`src/rtl/mux_scan_pkg.sv`:
```
// mux_scan_pkg: shared FSM state encoding and mode constants for the N-channel scan mux.
package mux_scan_pkg;
    typedef enum logic [1:0] {
        ST_IDLE   = 2'd0,
        ST_MANUAL = 2'd1,
        ST_AUTO   = 2'd2
    } state_t;
    localparam logic MODE_MANUAL = 1'b0;
    localparam logic MODE_AUTO   = 1'b1;
endpackage

```
`src/rtl/mux_scan_next_ch.sv`:
```
// mux_scan_next_ch: finds the next active channel after ch in round-robin order.
module mux_scan_next_ch #(
    parameter int NUM_CH = 8,
    localparam int SEL_W = $clog2(NUM_CH)
) (
    input  logic [SEL_W-1:0]  ch,
    input  logic [NUM_CH-1:0] mask,
    output logic [SEL_W-1:0]  next,
    output logic              wrapped,
    output logic              none_active
);
    localparam logic [SEL_W:0] NCH = (SEL_W+1)'(NUM_CH);
    logic [SEL_W:0] sum;
    logic [SEL_W-1:0] idx;
    logic found;
    always_comb begin
        next = ch;
        wrapped = 1'b0;
        found = 1'b0;
        sum = '0;
        idx = '0;
        none_active = ~|mask;
        // i == NUM_CH lands back on ch itself, so a lone active channel wraps onto itself
        for (int i = 1; i <= NUM_CH; i++) begin
            sum = {1'b0, ch} + (SEL_W+1)'(i);
            idx = sum >= NCH ? SEL_W'(sum - NCH) : sum[SEL_W-1:0];
            if (mask[idx] && !found) begin
                found = 1'b1;
                next = idx;
                wrapped = sum >= NCH;
            end
        end
    end
endmodule

```
`src/rtl/mux_scan_nch.sv`:
```
// mux_scan_nch: registered N-channel mux with manual select and dwell-timed auto-scan.
// Optional MUX_SCAN_MASK_EN adds mask_in to skip/blank inactive channels.
module mux_scan_nch
    import mux_scan_pkg::*;
#(
    parameter int NUM_CH  = 8,
    parameter int DATA_W  = 1,
    parameter int DWELL_W = 8,
    localparam int SEL_W  = $clog2(NUM_CH)
) (
    input  logic                     clk_in,
    input  logic                     rst_in,
    input  logic                     en_in,
    input  logic                     mode_in,
    input  logic [SEL_W-1:0]         sel_in,
    input  logic [DWELL_W-1:0]       dwell_in,
    input  logic [NUM_CH*DATA_W-1:0] d_in,
`ifdef MUX_SCAN_MASK_EN
    input  logic [NUM_CH-1:0]        mask_in,
`endif
    output logic [DATA_W-1:0]        y_out,
    output logic [SEL_W-1:0]         ch_out,
    output logic                     ch_valid_out,
    output logic                     wrap_out
);
    localparam logic [SEL_W:0] NCH = (SEL_W+1)'(NUM_CH);
    localparam logic [SEL_W-1:0] LAST = SEL_W'(NUM_CH - 1);
    state_t state;
    logic [DWELL_W-1:0] cnt, lim_m1;
    logic [SEL_W-1:0] next_ch, step_ch;
    logic [DATA_W-1:0] ch_data [NUM_CH];
    logic [DATA_W-1:0] slice;
    logic auto_run, adv, step_wrap, act, sel_ok;
    for (genvar k = 0; k < NUM_CH; k++) begin : g_ch
        assign ch_data[k] = d_in[k*DATA_W +: DATA_W];
    end
`ifdef MUX_SCAN_MASK_EN
    logic none;
    mux_scan_next_ch #(.NUM_CH(NUM_CH)) u_next (
        .ch(ch_out),
        .mask(mask_in),
        .next(step_ch),
        .wrapped(step_wrap),
        .none_active(none)
    );
    assign act = mask_in[next_ch] & ~none;
`else
    assign step_ch = ch_out == LAST ? '0 : ch_out + SEL_W'(1);
    assign step_wrap = ch_out == LAST;
    assign act = 1'b1;
`endif
    always_comb begin
        sel_ok = {1'b0, sel_in} < NCH;
        auto_run = state == ST_AUTO && mode_in == MODE_AUTO;
        lim_m1 = dwell_in == '0 ? '0 : dwell_in - DWELL_W'(1);
        // >= so a dwell shortened below the running count advances immediately
        adv = auto_run && cnt >= lim_m1;
        next_ch = mode_in == MODE_MANUAL ? (sel_ok ? sel_in : ch_out) : (adv ? step_ch : ch_out);
        slice = act ? ch_data[next_ch] : '0;
    end
    always_ff @(posedge clk_in or posedge rst_in) begin
        if (rst_in) begin
            state <= ST_IDLE;
            cnt <= '0;
            ch_out <= '0;
            y_out <= '0;
            ch_valid_out <= 1'b0;
            wrap_out <= 1'b0;
        end else if (en_in) begin
            state <= mode_in == MODE_AUTO ? ST_AUTO : ST_MANUAL;
            cnt <= auto_run && !adv ? cnt + DWELL_W'(1) : '0;
            ch_out <= next_ch;
            y_out <= slice;
            ch_valid_out <= next_ch != ch_out;
            wrap_out <= adv && step_wrap;
        end else begin
            ch_valid_out <= 1'b0;
            wrap_out <= 1'b0;
        end
    end
endmodule

```
`config.mk`:
```
export PLATFORM = ihp-sg13g2
export DESIGN_NAME = mux_scan_nch
export DESIGN_NICKNAME = d
export VERILOG_FILES = /design/src/rtl/mux_scan_pkg.sv /design/src/rtl/mux_scan_next_ch.sv /design/src/rtl/mux_scan_nch.sv
export SDC_FILE = /design/constraint.sdc
export NUM_CORES = 1
export LEC_CHECK = 0
export ABC_AREA = 1
export BUFFER_PORTS_ARGS = -buffer_cell sg13g2_buf_2
export CAP_MARGIN = 0
export CELL_PAD_IN_SITES_DETAIL_PLACEMENT = 1
export CELL_PAD_IN_SITES_GLOBAL_PLACEMENT = 1
export CORE_MARGIN = 20
export CORE_UTILIZATION = 43
export DETAILED_ROUTE_END_ITERATION = 7
export HOLD_SLACK_MARGIN = 0.12
export PLACE_DENSITY = 0.9
export SYNTH_ARGS = -nofsm -noshare
export SYNTH_HDL_FRONTEND = slang
export SYNTH_SLANG_ARGS = --single-unit
```
`constraint.sdc`:
```
create_clock -name clk_in -period 2.52 [get_ports clk_in]
set_input_delay 0.504 -clock clk_in [delete_from_list [all_inputs] [get_ports clk_in]]
set_output_delay 0.504 -clock clk_in [all_outputs]
set_load 0.02 [all_outputs]
```
Word-level counts from Yosys, hierarchy flattened
Cells that the tools add are included.
- $add $sub $neg: 3
- $mul: 0
- div/mod/pow operators: 0
- $lt $le $gt $ge: 2
- equality and inequality tests: 3
- shift operators: 0
- mux-type cells: 11
- bitwise gates (word level): 1
- reductions and logical operators: 6
- operator list (cell ; count):
    two-way mux 8 bit ; 2
    two-way mux 3 bit ; 3
    adder 8 x 1 -> 8 bit, second input constant ; 1
    >= comparator 8 bit ; 1
    zero test 8 bit ; 1
    subtractor 8 x 1 -> 8 bit, second input constant ; 1
    >= comparator 4 bit, second input constant ; 1
    logical AND 1 bit ; 4
    two-way mux 1 bit ; 4
    inverter 3 -> 4 bit ; 1
    adder 3 x 1 -> 3 bit, second input constant ; 1
    binary-select mux 1 bit (select 3 bit) ; 1
    equality test 3 bit, second input constant ; 1
    != test 3 bit ; 1
    equality test 2 bit, second input constant ; 1
    two-way mux 2 bit ; 1
    zero test 1 bit ; 1
- flip-flop bits (word level): 16
- bits in latches: 0
- bits in writable memories: 0
- ROM bits: 0
- input bits: 23
- output and inout bits: 6
- word-level logic and storage cells: 32
- memories kept: 0

Logic depth before layout (Yosys ltp)
Gate-level depths: netlist of run 1.
- depth after elaboration: 10
- gate-level depth with buffers: 20
- depth with buffers taken out: 20

Worst setup path before layout of run 1
No wires, ideal clock.
- path kind: input to register
- from: input dwell_in[0]
- to: register y_out
- library setup time: 0.125 ns
- data arrival time: 1.704 ns
- required time: 2.395 ns
- slack: 0.691 ns
- cell stages on the path: 17
- path buffers: 0
- cells stage by stage: nor2_2 -> nand3_1 -> nor2_1 -> nand3_1 -> nor2_1 -> nand2b_2 -> nor2_1 -> nand2_2 -> nand3_1 -> nand2_1 -> nand3_1 -> nand2_2 -> nand2b_1 -> nand3_1 -> nand2_1 -> nand2_1 -> nand3_1
- longest elaborated chain between the ends: 10
- elaborated cells on any way between the ends: 11
- classes of those cells: add/sub: 1; order compare: 1; mux: 6; bitwise: 1; reduce/logical: 2
- ends and longest elaborated chain (what ; line ; RTL):
    from (decl) ; mux_scan_nch.sv:16 ; input logic [DWELL_W-1:0] dwell_in,
    subtractor 8 x 1 -> 8 bit or zero test 8 bit (tied branches) ; mux_scan_nch.sv:55 ; lim_m1 = dwell_in == '0 ? '0 : dwell_in - DWELL_W'(1);
    two-way mux 8 bit * ; mux_scan_nch.sv:55 ;
    >= comparator 8 bit * ; mux_scan_nch.sv:57 ; adv = auto_run && cnt >= lim_m1;
    logical AND 1 bit * ; mux_scan_nch.sv:57 ;
    two-way mux 3 bit * (2 in a row) ; mux_scan_nch.sv:58 ; next_ch = mode_in == MODE_MANUAL ? (sel_ok ? sel_in : ch_out) : (adv ? step_ch : ch_out);
    inverter 3 -> 4 bit (not written as such) * ; mux_scan_nch.sv:59 ; slice = act ? ch_data[next_ch] : '0;
    binary-select mux 1 bit (select 3 bit) * ; mux_scan_nch.sv:59 ;
    two-way mux 1 bit (not written as such) * (2 in a row) ; mux_scan_nch.sv:59 ;
    to (signal assigned) ; mux_scan_nch.sv:73 ; y_out <= slice;
    to (decl) ; mux_scan_nch.sv:21 ; output logic [DATA_W-1:0] y_out,
Every way passes the cells marked *; elsewhere a longest branch is shown, timed or not. The select of a mux whose other input is x is not followed.
A chain may end at the register's enable or synchronous reset.

Final worst setup path of run 1
Same ends and word-level chain as after synthesis.

==> metrics.md, run 1 <==
| Metric | Value |
|---|---|
| Reg-to-Reg Start | `cnt[0]` |
| Share of cells above drive strength 1 | `between 10% and 20%` |
| Yosys Warn Count | `1` |
| Post-Syn Area | `2090 µm²` |
| Hold endpoint | `state[1]` |
| Tapcell Cnt | `0` |
| Max-cap viol count | `0` |
| Total clock sinks | `16` |
| Max-fanout violation count | `0` |
| First-pass GRT wire length | `a little over 8000 µm` |
| Hold Path Origin | `state[1]` |
| Vias | `1257` |
| WP data arrival | `between 2 and 2.5 ns` |
| Endpoints failing setup | `0` |
| Placer congestion estimate | `~0.52` |
| TritonCTS clock tree | `built` |
| Least-Margin Pin Slew | `between 0.3 and 0.4 ns` |
| P per Cell Area | `231 nW/µm²` |
| Gates resized, CTS repair | `0` |
| Total track usage | `5.96%` |
| Mapped Cells | `176` |
| 1st-pass router iterations | `4` |
| Die area | `roughly 12000 µm²` |
| Routed Antenna Nets | `0` |
| Worst-path maximum fanout | `6` |
| DIE HEIGHT | `~110 µm` |
| Layout area overhead | `15.4%` |
| CTS clk-pin slew, worst paths | `~0.060 ns` |
| Initial Util | `roughly 47%` |
| Lkg Pwr | `between 100 and 150 nW` |
| Antenna diodes | `0` |
| Critical path type | `in -> reg` |
| PortBufs | `28` |
| Post-CTS Setup Repair Bufs | `0` |
| Hold Crit Class | `reg -> reg` |
| RSZ-0062 raised after global routing | `no` |
| Top cells by area, synth | `dfrbpq_1 38%, nand2_1 15%, nand3_1 9.1%` |
| Total routed wirelength | `slightly below 5000 µm` |
| DRC | `0` |
| Startpoint types | `input port` |
| Final Hold Fails | `0` |
| GRT overflow | `0` |
| DP Wirelength | `4100 µm` |
| Achievable Freq | `480 MHz` |
| Unique cell type count in the Yosys netlist | `21` |
| Die X | `~110 µm` |
| Worst skew pair latency | `between 0.15 and 0.2 ns` |
| Worst r2r path cells | `19` |
| R2R Path End | `y_out` |
| Primary FF master, synth | `dfrbpq_1` |
| Sequential area share after synthesis | `37.5%` |
| Most frequent cells in the layout | `42 x nand2_1, 33 x buf_2, 25 x nor2_1, 24 x inv_1, 21 x nand3_1` |
| Final min period | `between 2 and 2.5 ns` |
| Drt wl/cell | `roughly 23 µm` |
| Vias in the first global route | `around 1300` |
| Post-synth top area cell | `dfrbpq_1` |
| Yosys reg bits | `16` |
| Outcome | `complete, no violations` |
| CP endpoint kind | `flip-flop` |
| Initial antenna violation count | `0` |
| Post-place setup slack | `about 0.25 ns` |
| Net count reported at finish | `about 240` |
| WHS Path Cells | `2` |
| Vias per cell | `5.93` |
| R2r setup slk | `0.81 ns` |
| Period utilisation layout | `82.7%` |
| CTS Hold Bufs | `0` |
| Syn Nets | `199` |
| Count of pins over their slew limit | `0` |
| Clk buf depth | `2` |
| Row Count | `17` |
| Maximum vdd drop | `approximately 1300 µV` |
| I/O pins | `29` |
| Htree depth | `2` |
| Pin count of the biggest net entering global routing | `9` |
| WP data required | `2.60 ns` |
| Core Box Area | `about 4400 µm²` |
| Top cell type's share of synthesized area | `a little under two fifths` |
| Final WS setup | `0.436 ns` |
| Root Driver | `buf_2` |
| CTS buffer count | `5` |
| Fillers | `about 360` |
| Slew margin rel. | `between 80% and 90%` |
| Avg Inst Size Synth | `11.9 µm²` |
| Skew final | `between 0.01 and 0.015 ns` |
| Starting DRT DRC Count | `52` |
| Setup TNS | `0 ns` |
| Commonest non-fill, non-tap cell in the layout | `nand2_1` |
==> critical path, stage by stage <==
cell      delay [ns]
buf_2           0.07
nor2_2          0.12
nand3_1         0.12
nor2_1          0.08
nand3_1         0.12
nor2_1          0.09
nand2b_2        0.11
nor2_1          0.04
nand2_2         0.06
nand3_1         0.14
nand2_1         0.08
nand3_1         0.21
nand2_2         0.10
nand2b_1        0.08
nand3_1         0.06
nand2_1         0.06
nand2_1         0.04
nand3_1         0.06
==> metrics by stage <==
step	instance area, µm²	instances	hold WS [ns]	util [%]	total power [mW]
floorplan	2090	176	0.272	-	0.425
global placement	2370	207	0.286	53.3	0.460
detailed placement	2370	207	0.291	53.3	0.466
CTS	2410	212	0.305	54.3	0.560
global route	2410	212	0.333	54.3	0.583
finish	2410	212	0.306	54.3	0.558
==> worst max-delay path by stage <==
stage | from | endpoint | slack (ns) | depth (start not counted)
floorplan | dwell_in[0] | y_out | 0.69 | 17
global placement | dwell_in[0] | y_out | 0.42 | 18
detailed placement | dwell_in[0] | y_out | 0.25 | 18
CTS | dwell_in[0] | y_out | 0.46 | 18
global route | dwell_in[0] | y_out | 0.18 | 18
finish | dwell_in[0] | y_out | 0.44 | 18
==> state kept, by name (all words and copies together), names as in the netlist <==
register	count
wrap_out	1
y_out	1
state	2
ch_out	3
cnt	8
ch_valid_out	1
==> logic make-up (layout without fill, tap and decap cells) <==
family,count (synthesis),in the layout,share of synthesized area [%]
AND/OR/NAND/NOR,113,113,44.8
AO/OA/AOI/OAI,16,16,6.94
XOR/XNOR,6,6,4.17
buffers and inverters,25,61,6.60
flip-flops,16,16,37.5
==> cells in the mapped netlist, types with 3 or more instances <==
| cell type | count |
|---|---|
| nand2_1 | 42 |
| inv_1 | 24 |
| nand4_1 | 5 |
| nor2_1 | 25 |
| nand3_1 | 21 |
| dfrbpq_1 | 16 |
| nor3_1 | 6 |
| nand2_2 | 3 |
| a21oi_1 | 12 |
| o21ai_1 | 4 |
| xnor2_1 | 5 |
| nand2b_1 | 4 |
==> per-layer routing <==
layer   GRT usage (%)  wire length [µm]  vias up
Metal1              -                 -      652
Metal2           16.6              2770      563
Metal3           8.30              1920       42
Metal4              0               175        0
Metal5              0                 0        -
==> area by class of cell <==
cell class | count | area, µm² | area share, %
multi-input cells | 135 | 1170 | 48.5
flip-flops and latches | 16 | 784 | 32.5
repair buffers | 32 | 283 | 11.7
inverters | 24 | 131 | 5.42
clock buffers | 5 | 45.4 | 1.88
==> where the power goes <==
group | switching, mW | internal [mW]
clock | 0.0573 | 0.0393
combinational | 0.0596 | 0.0372
sequential | 0.00745 | 0.357
total | 0.124 | 0.433
(Power assumes the default switching activity.)
==> run 2, diff against run 1 <==
Settings changed: ABC_AREA 1 to 0, PLACE_DENSITY 0.9 to 0.86.
Clock period 2.52 ns to 2.1 ns, I/O delays scaled along.
==> run 2 against run 1 <==
The flow now finishes with violations (setup timing). Sequential cell count unchanged. Worst setup slack got worse by 0.54 ns. Clock power rose by 65%. Final area up 33%.
==> metrics.md, run 2 <==
| Metric | Value |
|---|---|
| Lkg Pwr | `123 nW (+13%)` |
| Failing checks | `setup timing` |
| DIE HEIGHT | `116 µm (+6.0%)` |
| Vias per cell | `6.43 (+8.4%)` |
| PortBufs | `28 (unchanged)` |
| Bufs and invs on worst path | `6 (+5)` |
| Total clock sinks | `16 (unchanged)` |
| Vias | `1729 (+38%)` |
| Worst skew pair latency | `0.19 ns (about the same)` |
| CP endpoint kind | `flip-flop` |
| Antenna diodes | `0 (unchanged)` |
| Pin count of the biggest net entering global routing | `9 (unchanged)` |
| WP data arrival | `2.27 ns (+0.11 ns)` |
| Root Driver | `buf_4` |
| Initial Util | `45.9% (-1.2 points)` |
| Internal Power | `628 µW (+45%)` |
| Max reg flops | `8 (unchanged)` |
| Seq pwr share | `55.8% (-9.5 points)` |
| Max-cap viol count | `0 (unchanged)` |
| GRT overflow | `0 (unchanged)` |
| Die area | `13500 µm² (+12%)` |
| Commonest non-fill, non-tap cell in the layout | `buf_1` |
| Unique cell type count in the Yosys netlist | `31 (+48%)` |
| Max-fanout violation count | `0 (unchanged)` |
| First-pass GRT wire length | `10900 µm (+34%)` |
| Sequential area share after synthesis | `31.4% (-6.1 points)` |
| RSZ-0062 raised after global routing | `yes` |
| Biggest regs | `cnt x8, ch_out x3, state x2` |
| Placer congestion estimate | `0.512 (-2.1%)` |
| Most frequent cell after synthesis | `nor2_1` |
| Sw frac | `24.7% (+2.4 points)` |
| Net count reported at finish | `294 (+24%)` |
| Achievable Freq | `455 MHz` |
| Setup TNS | `-0.113 ns (-0.113 ns)` |
| Count of pins over their slew limit | `0 (unchanged)` |
| Total power | `834 µW (+50%)` |
| Core Box Area | `5450 µm² (+23%)` |
| Startpoint types | `input port` |
| Post-synth top area cell | `dfrbpq_1` |
| Starting DRT DRC Count | `100 (+92%)` |
| Yosys reg bits | `16 (unchanged)` |
| Hold Crit Class | `reg -> reg` |
| Xor/xnor share of the synthesized area | `7.55% (+3.4 points)` |
| Crit path cell chain | `buf_2 -> or4_1 -> buf_8 -> buf_2 -> o21ai_1 -> nand4_1 -> nor2_1 -> a221oi_1 -> buf_2 -> o21ai_1 -> buf_2 -> buf_8 -> a21oi_2 -> o21ai_1 -> a221oi_1 -> or3_1` |
| Vias in the first global route | `1713 (+28%)` |
| Mapped Cells | `188 (+6.8%)` |
| Hold Path Origin | `state[0]` |
| Endpoints failing setup | `2 (+2)` |
| DP Wirelength | `5480 µm (+34%)` |
| WP data required | `2.17 ns (-0.43 ns)` |
| Syn Nets | `211 (+6.0%)` |
| Final WS setup | `-0.100 ns (-0.536 ns)` |
| 1st-pass router iterations | `4 (unchanged)` |
| Initial antenna violation count | `0 (unchanged)` |
| Crit path top cell by count | `buf_2` |
| Crit path launch | `dwell_in[2]` |
| Avg Inst Size Synth | `13.3 µm² (+12%)` |
| Post-synthesis simple-gate area fraction | `34.0% (-11 points)` |
| Top cells by area, synth | `dfrbpq_1 31%, o21ai_1 7.6%, nor2_1 6.4%` |
| Row Count | `19 (+2)` |
| Skew final | `0.00334 ns (-0.00755 ns)` |
| Reg-to-Reg Start | `cnt[1]` |
| Slew margin rel. | `92.0% (+4.8 points)` |
| Clock power frac | `19.2% (+1.9 points)` |
| DRC | `0 (unchanged)` |
| Complex-gate fraction of the synthesized area | `18.2% (+11 points)` |
| CTS buffer count | `5 (unchanged)` |
| Total routed wirelength | `7250 µm (+49%)` |
| Post-Syn Area | `2500 µm² (+20%)` |
| I/O pins | `29 (unchanged)` |
| Worst-path maximum fanout | `6 (unchanged)` |
| P per Cell Area | `259 nW/µm² (+12%)` |
| Final Hold Fails | `0 (unchanged)` |
| TritonCTS clock tree | `built` |
| Least-Margin Pin Slew | `0.201 ns (-0.120 ns)` |
| Final min period | `approximately 2.2 ns` |
| Tapcell Cnt | `0 (unchanged)` |
| Drt wl/cell | `26.9 µm (+17%)` |
| Net switching power | `206 µW (+66%)` |
| Maximum vdd drop | `2180 µV (+73%)` |
| CTS clk-pin slew, worst paths | `0.04 ns (-0.02 ns)` |
| Top reg by flops | `cnt` |
| Period utilisation layout | `105%` |
| Clk buf depth | `2 (unchanged)` |
| Top cell type's share of synthesized area | `31.4% (-6.1 points)` |
| Total track usage | `7.00% (+1.0 points)` |
| Critical path type | `in -> reg` |
| Yosys Warn Count | `1 (unchanged)` |
| Share of cells above drive strength 1 | `20.1% (+1.7 points)` |
| Share of synthesized area spent on multiplexers | `3.63% (+3.6 points)` |
| Worst path slowest cell | `or4_1` |
| Combinational power share | `25.1% (+7.7 points)` |
| Cell family with most CP delay | `simple AND/OR/NAND/NOR gates` |
| Max incr delay on CP | `0.24 ns (+0.03 ns)` |
| CTS Hold Bufs | `0 (unchanged)` |
| Outcome | `complete, but fails checks` |
| Most frequent cells in the layout | `42 x buf_1, 37 x buf_2, 21 x o21ai_1, 21 x nor2_1, 17 x nand2_1` |
| Htree depth | `2 (unchanged)` |
| Routed Antenna Nets | `0 (unchanged)` |
| Largest family of logic cells by synthesized area | `simple AND/OR/NAND/NOR gates` |
| Die X | `116 µm (+6.0%)` |
| Primary FF master, synth | `dfrbpq_1` |
| Layout area overhead | `28.7%` |
| Commonest cells in the netlist | `22 x nor2_1, 21 x o21ai_1, 17 x nand2_1` |
==> run 2: changes by cell type after synthesis, moves of 5 or more <==
cell      change
or2_1         +5
nand3_1      -15
inv_1        -13
nand2_1      -25
o21ai_1      +17
mux2_1        +5
a221oi_1      +9
nor2b_1       +8
==> run 2: path summary, 6_finish.rpt <==
path	cells past startpoint	slack [ns]	endpoint
worst min register to register	2	0.31	state[0]
max in group asynchronous	4	1.08	cnt[6]
worst max-delay path	16	-0.1	y_out
worst max register to register	14	0.13	y_out
min in group asynchronous	2	0.56	wrap_out
worst min-delay path	2	0.31	state[0]
==> run 2: worst reg2reg max path, stage by stage (launching register included) <==
cell and delay [ns]:
dfrbpq_1 0.25, nor2b_1 0.10, buf_1 0.08, a221oi_1 0.19, a21oi_1 0.10, o21ai_1 0.12
a221oi_1 0.10, buf_2 0.12, o21ai_1 0.18, buf_2 0.15, buf_8 0.08, a21oi_2 0.05
o21ai_1 0.10, a221oi_1 0.10, or3_1 0.16
==> run 2: timing repair <==
item / in CTS / in global routing
pin swaps: 9 / 17
endpoints found under the setup margin: 2 / 3
setup buffers: 8 / 5
resized for setup: 5 / 5
==> run 2: kinds of logic after synthesis <==
group                     Yosys count
xor gates and xnor gates           13
DFF                                16
and+or+nand+nor                    93
buffers and inverters              17
AOI/OAI and AO/OA                  44
muxes                               5
==> run 2: power by group through the flow <==
stage | sequential [mW] | combinational [mW] | clock [mW]
floorplan | 0.472 | 0.0979 | 0
global placement | 0.466 | 0.172 | 0
detailed placement | 0.469 | 0.184 | 0
CTS | 0.465 | 0.195 | 0.162
global route | 0.468 | 0.228 | 0.172
finish | 0.465 | 0.209 | 0.160
==> run 2: cell type report <==
type	count	area, µm²
repair buffers	82	702
inverters	11	59.9
clock buffers	5	72.6
flip-flops and latches	16	784
fillers	420	2230
multi-input cells	155	1600
==> run 2: metrics by stage <==
stage	area [µm²]	utilization [%]	hold slack (ns)	setup slack [ns]	std cells
finish	3220	59.1	0.308	-0.100	269
global route	3220	59.1	0.338	-0.180	269
CTS	3150	57.8	0.314	0.00133	264
detailed placement	2990	54.9	0.302	-0.285	251
global placement	2990	54.9	0.283	-0.116	251
floorplan	2500	-	0.272	0.0791	188
==> run 2: layer usage <==
metal	global-route usage (%)	wire length [µm]	share of wire (%)
Metal2	19.7	4090	56
Metal3	9.64	2780	38
Metal5	0	0	0
Metal4	0	376	5.2
==> run 3, diff against run 2 <==
Settings changed: PLACE_DENSITY 0.86 to not set, PLACE_DENSITY_LB_ADDON set to 0.1.
==> run 3 against run 2 <==
The run now ends clean. Final area down 3.6%. Register-to-register slack better by 0.07 ns. Cell count down 8.6%. Clock power down 5%. Largest cell class unchanged.
==> metrics.md, run 3 (synthesized netlist as in run 2, its figures left out) <==
| Metric | Value |
|---|---|
| Outcome | `complete, no violations` |
| Most frequent cells in the layout | `31 x buf_2, 23 x buf_1, 21 x o21ai_1, 20 x nor2_1` |
| I/O pins | `29 (unchanged)` |
| Metal4 Wirelength | `99 µm (-74%)` |
| Antenna diodes | `0 (unchanged)` |
| Critical path type | `in -> reg` |
| DIE HEIGHT | `116 µm (unchanged)` |
| Top layer in use | `Metal4` |
| Max-fanout violation count | `0 (unchanged)` |
| Worst-path maximum fanout | `7 (+1)` |
| DRC | `0 (unchanged)` |
| First-pass GRT wire length | `9490 µm (-13%)` |
| Share of cells above drive strength 1 | `21.1% (+1.1 points)` |
| Post-place setup slack | `-0.173 ns (+0.111 ns)` |
| Least-Margin Pin Slew | `0.228 ns (+0.0271 ns)` |
| WL Metal3 | `2340 µm (-16%)` |
| Commonest non-fill, non-tap cell in the layout | `buf_2` |
| Vias in the first global route | `1526 (-11%)` |
| Routed length on Metal2 | `3510 µm (-14%)` |
| 1st-pass router iterations | `4 (unchanged)` |
| Die area | `13500 µm² (unchanged)` |
| CTS Hold Bufs | `0 (unchanged)` |
| Root Driver | `buf_4` |
| Total clock sinks | `16 (unchanged)` |
| Vias per cell | `6.19 (-3.7%)` |
| Drt wl/cell | `24.2 µm (-10%)` |
| PortBufs | `28 (unchanged)` |
| Endpoints failing setup | `0 (-2)` |
| Htree depth | `2 (unchanged)` |
| Die X | `116 µm (unchanged)` |
| Starting DRT DRC Count | `50 (-50%)` |
| CTS buffer count | `5 (unchanged)` |
| CP endpoint kind | `flip-flop` |
| Net count reported at finish | `271 (-7.8%)` |
| Clk buf depth | `2 (unchanged)` |
| TritonCTS clock tree | `built` |
| Slew margin rel. | `90.9% (-1.1 points)` |
| RSZ-0062 raised after global routing | `yes` |
| WP data arrival | `2.11 ns (-0.16 ns)` |
| Total routed wirelength | `5950 µm (-18%)` |
| Routed Antenna Nets | `0 (unchanged)` |
| Hold Crit Class | `reg -> reg` |
| DP Wirelength | `4870 µm (-11%)` |
| Max reg flops | `8 (unchanged)` |
| Core Box Area | `5450 µm² (unchanged)` |
| Vias | `1523 (-12%)` |
| WP data required | `2.16 ns (about the same)` |
| Total power | `806 µW (-3.4%)` |
| Final Hold Fails | `0 (unchanged)` |
| Period utilisation layout | `97.3% (-7.5 points)` |
| P per Cell Area | `260 nW/µm² (+0.21%)` |
| Max-cap viol count | `0 (unchanged)` |
| Count of pins over their slew limit | `0 (unchanged)` |
| CTS clk-pin slew, worst paths | `0.04 ns (about the same)` |
| Achievable Freq | `490 MHz (+7.7%)` |
| Fillers | `394 (-6.2%)` |
| Initial Util | `45.9% (unchanged)` |
| Total track usage | `6.02% (-0.98 points)` |
| Pin count of the biggest net entering global routing | `9 (unchanged)` |
| Skew final | `0.00289 ns (-0.000455 ns)` |
| Biggest regs | `cnt x8, ch_out x3, state x2` |
| Placer congestion estimate | `0.522 (+2.0%)` |
| Layout area overhead | `24.1%` |
| Startpoint types | `input port` |
| GRT overflow | `0 (unchanged)` |
| Worst skew pair latency | `0.18 ns (about the same)` |
| Top reg by flops | `cnt` |
| Tapcell Cnt | `0 (unchanged)` |
| Maximum vdd drop | `2570 µV (+18%)` |
| Row Count | `19 (unchanged)` |
| Final WS setup | `0.0573 ns (+0.157 ns)` |
| Initial antenna violation count | `0 (unchanged)` |
| Lkg Pwr | `139 nW (+13%)` |
| Final min period | `2.04 ns (-0.157 ns)` |
[run 3: cell count changes in the layout (fill, tap and decap cells not counted), sizes merged]
| cell | previous run | this run |
|---|---|---|
| buf | 87 | 64 |
[run 3: what timing repair did]
action | 4_1_cts | 5_1_grt
resized for setup | 0 | 13
setup buffers | 0 | 4
setup endpoints to repair | 0 | 3
[run 3: stage by stage]
stage          TNS [ns]  area [µm²]  cells  utilization (%)  hold WS, ns
5_1_grt         -0.0488        3100    246             57.0        0.331
6_report              0        3100    246             57.0        0.293
3_3_place_gp     -0.195        2900    238             53.3        0.285
4_1_cts               0        2970    243             54.6        0.297
2_1_floorplan         0        2500    188                -        0.272
3_5_place_dp     -0.388        2900    238             53.3        0.285
[run 3: power by group]
part,internal [mW],switching [mW]
Sequential,0.443,0.0209
Combinational,0.0910,0.0981
Clock,0.0870,0.0651
[run 3: area by class of cell]
cell class	count	area (µm²)	share of cell area, %
Timing Repair Buffer	59	579	18.7
Clock buffer	5	72.6	2.34
Sequential cell	16	784	25.3
Inverter	11	59.9	1.93
Multi-Input combinational cell	155	1610	51.8
[run 3: worst max-delay path, stage by stage]
cell and delay (ns):
buf_16 0.06, or4_1 0.26, buf_8 0.11, nor3_2 0.10, nand2b_1 0.11, a22oi_1 0.08, a221oi_1 0.24, o21ai_1 0.12
buf_2 0.10, nand2_2 0.05, mux2_1 0.17, a221oi_1 0.16, or3_1 0.13
[run 3: worst paths after layout]
| kind | cells past startpoint | startpoint | slack (ns) | endpoint |
|---|---|---|---|---|
| min reg2reg | 2 | state[0] | 0.29 | state[0] |
| max | 13 | dwell_in[3] | 0.06 | y_out |
| min | 2 | state[0] | 0.29 | state[0] |
| max in group asynchronous | 3 | rst_in | 1.27 | cnt[2] |
| min in group asynchronous | 2 | rst_in | 0.55 | ch_out[2] |
| max reg2reg | 12 | cnt[1] | 0.20 | y_out |
[run 3: layer usage]
layer   up-vias  track usage, %
Metal1      794               -
Metal2      704            17.1
Metal3       25            8.05
Metal4        0           0.175
Metal5        -               0
